==> src/rtl/mem_bridge_pkg.sv <==
// Shared types for the core-to-bus memory bridge.
package mem_bridge_pkg;

  typedef enum logic [1:0] {
    MEM_ACCESS_SIZE_BYTE = 2'd0,
    MEM_ACCESS_SIZE_HALF = 2'd1,
    MEM_ACCESS_SIZE_WORD = 2'd2
  } mem_access_size_t;

  typedef enum logic [1:0] {
    ST_IDLE = 2'd0,
    ST_REQ  = 2'd1,
    ST_RESP = 2'd2,
    ST_DONE = 2'd3
  } mem_bridge_state_t;

  // Request context that must survive past the accepting cycle.
  typedef struct packed {
    logic             we;
    logic [1:0]       addr_lo;
    mem_access_size_t size;
  } mem_req_t;

  localparam int unsigned MB_MIN_CNT_W = 8;

endpackage

==> src/rtl/mem_lane_align.sv <==
// Byte-lane steering: write strobes/data placement, read extraction, alignment check.
module mem_lane_align
  import mem_bridge_pkg::*;
(
  input  mem_access_size_t size,
  input  logic [1:0]       addr_lo,
  input  logic [31:0]      wdata,
  input  logic [31:0]      rdata,
  output logic [3:0]       strb,
  output logic [31:0]      wdata_lane,
  output logic [31:0]      rdata_ext,
  output logic             misaligned
);

  logic [31:0] rshift;
  assign rshift = rdata >> {addr_lo, 3'b000};

  always_comb begin
    strb       = 4'b1111;
    wdata_lane = wdata;
    rdata_ext  = rdata;
    misaligned = |addr_lo;
    case (size)
      MEM_ACCESS_SIZE_BYTE: begin
        strb       = 4'b0001 << addr_lo;
        wdata_lane = {4{wdata[7:0]}};
        rdata_ext  = {24'b0, rshift[7:0]};
        misaligned = 1'b0;
      end
      MEM_ACCESS_SIZE_HALF: begin
        strb       = 4'b0011 << addr_lo;
        wdata_lane = {2{wdata[15:0]}};
        rdata_ext  = {16'b0, rshift[15:0]};
        misaligned = addr_lo[0];
      end
      default: ;
    endcase
  end

endmodule

==> src/rtl/mem_bridge.sv <==
// Core memory port to word-wide valid/ready bus bridge with read-response strobe.
module mem_bridge
  import mem_bridge_pkg::*;
#(
  parameter int unsigned TIMEOUT = 255
) (
  input  logic             clk_i,
  input  logic             reset_i,
  input  logic             rd_req_i,
  input  logic [31:0]      rd_addr_i,
  input  mem_access_size_t rd_size_i,
  input  logic             wr_enable_i,
  input  logic [31:0]      wr_addr_i,
  input  logic [31:0]      wr_data_i,
  input  mem_access_size_t wr_size_i,
  output logic [31:0]      rd_data_o,
  output logic             busy_o,
  output logic             done_o,
  output logic             err_o,
  output logic             bus_valid_o,
  input  logic             bus_ready_i,
  output logic             bus_we_o,
  output logic [31:0]      bus_addr_o,
  output logic [31:0]      bus_wdata_o,
  output logic [3:0]       bus_strb_o,
  input  logic [31:0]      bus_rdata_i,
  input  logic             bus_rvalid_i
);

  localparam int unsigned CW    = ($clog2(TIMEOUT + 1) > MB_MIN_CNT_W) ?
                                  $clog2(TIMEOUT + 1) : MB_MIN_CNT_W;
  localparam int unsigned TLAST = (TIMEOUT > 0) ? TIMEOUT - 1 : 0;
  localparam logic [CW-1:0] CNT_LAST = CW'(TLAST);
  localparam logic [CW-1:0] CNT_MAX  = '1;

  mem_bridge_state_t state_q, state_d;
  mem_req_t          req_q;
  logic [CW-1:0]     cnt_q;
  logic              err_q;
  logic [31:0]       rd_data_q, bus_addr_q, bus_wdata_q;
  logic [3:0]        bus_strb_q;

  logic              new_req, tmo;
  logic [31:0]       in_addr;
  mem_access_size_t  in_size, sel_size;
  logic [1:0]        sel_lo;
  logic [3:0]        al_strb;
  logic [31:0]       al_wdata, al_rdata;
  logic              al_mis;

  // Writes win a simultaneous request; the read is simply not taken.
  assign new_req = wr_enable_i | rd_req_i;
  assign in_addr = wr_enable_i ? wr_addr_i : rd_addr_i;
  assign in_size = wr_enable_i ? wr_size_i : rd_size_i;

  // The aligner sees the incoming request while idle (for placement and the
  // alignment check) and the latched request afterwards (for read extraction).
  assign sel_size = (state_q == ST_IDLE) ? in_size : req_q.size;
  assign sel_lo   = (state_q == ST_IDLE) ? in_addr[1:0] : req_q.addr_lo;

  mem_lane_align u_align (
    .size       (sel_size),
    .addr_lo    (sel_lo),
    .wdata      (wr_data_i),
    .rdata      (bus_rdata_i),
    .strb       (al_strb),
    .wdata_lane (al_wdata),
    .rdata_ext  (al_rdata),
    .misaligned (al_mis)
  );

  assign tmo = (TIMEOUT != 0) && (cnt_q == CNT_LAST);

  always_ff @(posedge clk_i) begin
    if (reset_i) state_q <= ST_IDLE;
    else         state_q <= state_d;
  end

  always_comb begin
    state_d = state_q;
    case (state_q)
      ST_IDLE: if (new_req) state_d = al_mis ? ST_DONE : ST_REQ;
      ST_REQ: begin
        if (bus_ready_i) state_d = req_q.we ? ST_DONE : ST_RESP;
        else if (tmo)    state_d = ST_DONE;
      end
      ST_RESP: if (bus_rvalid_i || tmo) state_d = ST_DONE;
      default: state_d = ST_IDLE;
    endcase
  end

  always_comb begin
    busy_o      = (state_q == ST_REQ) || (state_q == ST_RESP);
    done_o      = (state_q == ST_DONE);
    err_o       = (state_q == ST_DONE) && err_q;
    bus_valid_o = (state_q == ST_REQ);
  end

  always_ff @(posedge clk_i) begin
    if (reset_i) begin
      req_q       <= '0;
      cnt_q       <= '0;
      err_q       <= 1'b0;
      rd_data_q   <= '0;
      bus_addr_q  <= '0;
      bus_wdata_q <= '0;
      bus_strb_q  <= '0;
    end else begin
      case (state_q)
        ST_IDLE: if (new_req) begin
          req_q.we      <= wr_enable_i;
          req_q.addr_lo <= in_addr[1:0];
          req_q.size    <= in_size;
          bus_addr_q    <= {in_addr[31:2], 2'b00};
          bus_wdata_q   <= wr_enable_i ? al_wdata : '0;
          bus_strb_q    <= wr_enable_i ? al_strb : 4'b0000;
          err_q         <= al_mis;
          cnt_q         <= '0;
          if (al_mis) rd_data_q <= '0;
        end
        ST_REQ: begin
          if (bus_ready_i) cnt_q <= '0;
          else if (tmo) begin
            err_q     <= 1'b1;
            rd_data_q <= '0;
          end else if (cnt_q != CNT_MAX) cnt_q <= cnt_q + 1'b1;
        end
        ST_RESP: begin
          if (bus_rvalid_i) rd_data_q <= al_rdata;
          else if (tmo) begin
            err_q     <= 1'b1;
            rd_data_q <= '0;
          end else if (cnt_q != CNT_MAX) cnt_q <= cnt_q + 1'b1;
        end
        default: ;
      endcase
    end
  end

  assign rd_data_o   = rd_data_q;
  assign bus_we_o    = req_q.we;
  assign bus_addr_o  = bus_addr_q;
  assign bus_wdata_o = bus_wdata_q;
  assign bus_strb_o  = bus_strb_q;

endmodule

==> config.mk <==
export PLATFORM = ihp-sg13g2
export DESIGN_NAME = mem_bridge
export DESIGN_NICKNAME = d
export VERILOG_FILES = /design/src/rtl/mem_bridge_pkg.sv /design/src/rtl/mem_lane_align.sv /design/src/rtl/mem_bridge.sv
export SDC_FILE = /design/constraint.sdc
export NUM_CORES = 1
export LEC_CHECK = 0
export BUFFER_PORTS_ARGS = -buffer_cell sg13g2_buf_2
export CAP_MARGIN = 20
export CORE_MARGIN = 20
export CORE_UTILIZATION = 50
export CTS_BUF_LIST = sg13g2_buf_8
export DETAILED_ROUTE_END_ITERATION = 7
export GPL_TIMING_DRIVEN = 0
export PLACE_DENSITY = 0.8
export SLEW_MARGIN = 20
export SYNTH_ARGS = -nofsm -noshare
export SYNTH_HDL_FRONTEND = slang
export SYNTH_SLANG_ARGS = --single-unit
export TNS_END_PERCENT = 20
==> constraint.sdc <==
create_clock -name clk_i -period 1.85 [get_ports clk_i]
set_input_delay 0.37 -clock clk_i [delete_from_list [all_inputs] [get_ports clk_i]]
set_output_delay 0.37 -clock clk_i [all_outputs]
set_load 0.01 [all_outputs]
==> impl_metrics.yaml <==
clock_network:
  clock_sinks: 114
  cts-root-buf: "buf_8"
  cts_max_path_buffers: 3
  cts.clk_slew.worst_paths_ns: 0.02
  postCtsSetupBuffers: 0
  cts-htree-levels: 5
  cts_buffers: 49
  cts_tree: "done"
  hold_buffers: 0
  clock_latency_ns: 0.30
synth:
  synth_compound_area_share_pct: 12.94
  synth_seq_cells: 114
  synthMuxAreaShare_pct: 10.10
  synth.avg_cell_area_um2: 16.71
  synthTopCellsByArea: "dfrbpq_1, mux2_1, nor2_1"
  yosys.area_share.simple_pct: 18.28
  yosysWarnings: 1
  synth.top_cell.area_share_pct: 49.96
  synth.distinct_cells: 38
  synth_comb_area_leader: "simple AND/OR/NAND/NOR gates"
  synth_top_cell_by_area: "dfrbpq_1"
  synthXorXnorAreaFrac_pct: 0.1299
  netlist_instances: 669
  netlist_area_um2: 11180
  ys_seq_area_share_pct: 49.96
route:
  routed_wl_mm: 30.03
  vias: 6021
  drc: 0
  avgViaCountPerCell: 5.343
  wl_metal3_mm: 13.28
  antenna_left: 0
  metal4RoutedLength_um: 922
  firstDrtPassIters: 4
  detail_route.iter0.violations: 329
  wire_per_inst_um: 26.65
  wl_metal2_mm: 15.80
critical_path:
  crit_slowest_cell: "dfrbpq_1"
  crit_path_max_incr_delay_ns: 0.16
  cp.required_ns: 2.04
  start_kind: "flip-flop"
  worstSetupPathType: "reg -> reg"
  r2r_start: "state_q[0]$_SDFFE_PP0P_"
  cpMostUsedCell: "buf_4"
  path_max_fanout: 8
  end_kind: "flip-flop"
  cp.arrival_ns: 1.97
  crit_path_cell_trace: "buf_4 -> buf_2 -> nor2_1 -> buf_4 -> buf_4 -> and2_1 -> buf_2 -> buf_4 -> nor2b_2 -> buf_2 -> buf_4 -> buf_4 -> buf_2 -> a22oi_1 -> inv_1"
  crit_path_start: "state_q[0]$_SDFFE_PP0P_"
sta:
  hold_viol: 0
  maxSlewViolCount: 0
  finalCritPeriodShare_pct: 96.44
  setup_viol: 0
  min_period_ns: 1.784
  worst_pin_slew_ns: 0.2832
  clock_skew_ns: 0.01027
  fmax_ghz: 0.5605
  hold_ws_ns: 0.2596
  relSlewSlack_pct: 88.70
  fanout_violations: 1
  setup_tns_ns: 0
flow_run:
  cap_violations: 0
placed_design:
  dpl.cell_count: 1064
  placed_area_um2: 14480
  io_buffer_count: 238
  gp_congestion: 0.5940
  dp_hpwl_mm: 24.00
pwr:
  total_power_mw: 8.288
  p_leak_nw: 469.3
  ir_drop_mv: 10.71
  power_density_nw_per_um2: 525.8
die:
  nWellTaps: 0
  die_w_um: 189.5
  coreArea_um2: 21440
  die_h_um: 189.5
  die-area_um2: 35920
  initial_utilization_pct: 52.14
  rows: 38
  ioPinCount: 243
cells_and_area:
  fill_cells: 984
  n_antenna_cell: 0
  stdcell_count: 1127
  fin_area_um2: 15760
  nNetsFinal: 1253
  syn_to_final_growth_pct: 40.98
  final_common_cell: "buf_2"
  drive_gt1_share_pct: 30.35
  mostFrequentLayoutCells: "buf_2, dfrbpq_1, tiehi"
run_status:
  status: "finished with violations"
  violations: "max-fanout violations"
hold_path:
  worstHoldStart: "bus_rdata_i[10]"
  min_path_type: "in -> reg"
global_routing:
  antenna_found_initial: 0
  grt.total_usage_pct: 11.11
  grt_pass1_vias: 6278
  grt.overflow.total: 0
  grt_pass1_wl_mm: 44.63
  grt_max_degree: 17
critical path: cells and delay by family, from the launching register on:
kind / cells / cell delay [ns]
AOI/OAI and AO/OA: 1 / 0.10
and+or+nand+nor: 3 / 0.31
DFF: 1 / 0.16
buffers and inverters: 11 / 1.11
per-stage QoR:
step / utilization [%] / worst slack (ns)
2_1_floorplan: - / 0.3686
3_3_place_gp: 66.07 / 0.1623
3_5_place_dp: 67.52 / -0.3865
4_1_cts: 73.36 / 0.009049
5_1_grt: 73.51 / -0.006741
6_report: 73.51 / 0.06595
registers in the layout, indices dropped and copies added (netlist names):
signal and cells:
bus_addr_o 30, bus_strb_o 4, bus_wdata_o 32, bus_we_o 1, cnt_q 8, err_q 1, rd_data_o 32, req_q 4
state_q 2
cells by family after synthesis:
family,count (synthesis)
AOI/OAI and AO/OA,139
xor gates and xnor gates,1
buffers and inverters,104
DFF,114
muxes,62
other,2
and+or+nand+nor,247
path summary, 6_finish.rpt:
kind	endpoint	slack (ns)	cells after the start
worst max-delay path	bus_wdata_o[10]$_SDFFE_PP0P_	0.07	15
worst max register to register	bus_wdata_o[10]$_SDFFE_PP0P_	0.07	15
worst min-delay path	rd_data_o[10]$_SDFFE_PP0P_	0.26	3
worst min register to register	bus_wdata_o[27]$_SDFFE_PP0P_	0.29	2
repair_timing:
| item | CTS | global route |
|---|---|---|
| pin swaps | 1 | 3 |
| gates resized for setup | 8 | 11 |
| endpoints found under the setup margin | 47 | 42 |
cell type report:
class,count,area (um^2),area share [%]
sequential,114,5585,35.43
multi-input combinational,449,4638,29.42
timing repair buffer,281,2518,15.98
clock buffer,49,1156,7.333
tie,116,841.9,5.341
buffer,59,700.4,4.443
inverter,45,246.8,1.566
clock inverter,14,76.20,0.4835
report_power, final:
part / switching, mW / total, mW / internal, mW
combinational: 0.874 / 1.65 / 0.775
clock: 0.903 / 2.86 / 1.95
sequential: 0.0892 / 3.78 / 3.69
total: 1.87 / 8.29 / 6.42
cell usage after synthesis:
library cell / count
or3_1: 1
nor2b_1: 5
nor4_2: 1
nand2_2: 1
nand2_1: 35
a21o_1: 8
nand2b_1: 16
buf_2: 10
dfrbpq_1: 114
buf_8: 6
nand3b_1: 2
mux2_1: 60
nand4_1: 1
a22oi_1: 51
nor3_1: 41
buf_1: 30
or2_1: 6
or4_1: 1
xor2_1: 1
mux2_2: 2
and3_1: 2
nor4_1: 1
o21ai_1: 51
or2_2: 2
or3_2: 1
nand3_1: 12
inv_1: 44
a221oi_1: 12
a21oi_1: 17
nor2_1: 108
tielo: 1
and2_1: 8
tiehi: 1
inv_2: 1
nor2_2: 2
buf_16: 2
nor3_2: 1
buf_4: 11
per-layer routing:
layer	vias to the layer above	global-route usage (%)	share of wire [%]
Metal5	-	0	0.10
Metal4	4	0	3.1
Metal3	154	17.76	44
Metal2	2687	27.80	53
Metal1	3176	-	-
Note: power is estimated with default switching activity, not from simulation.
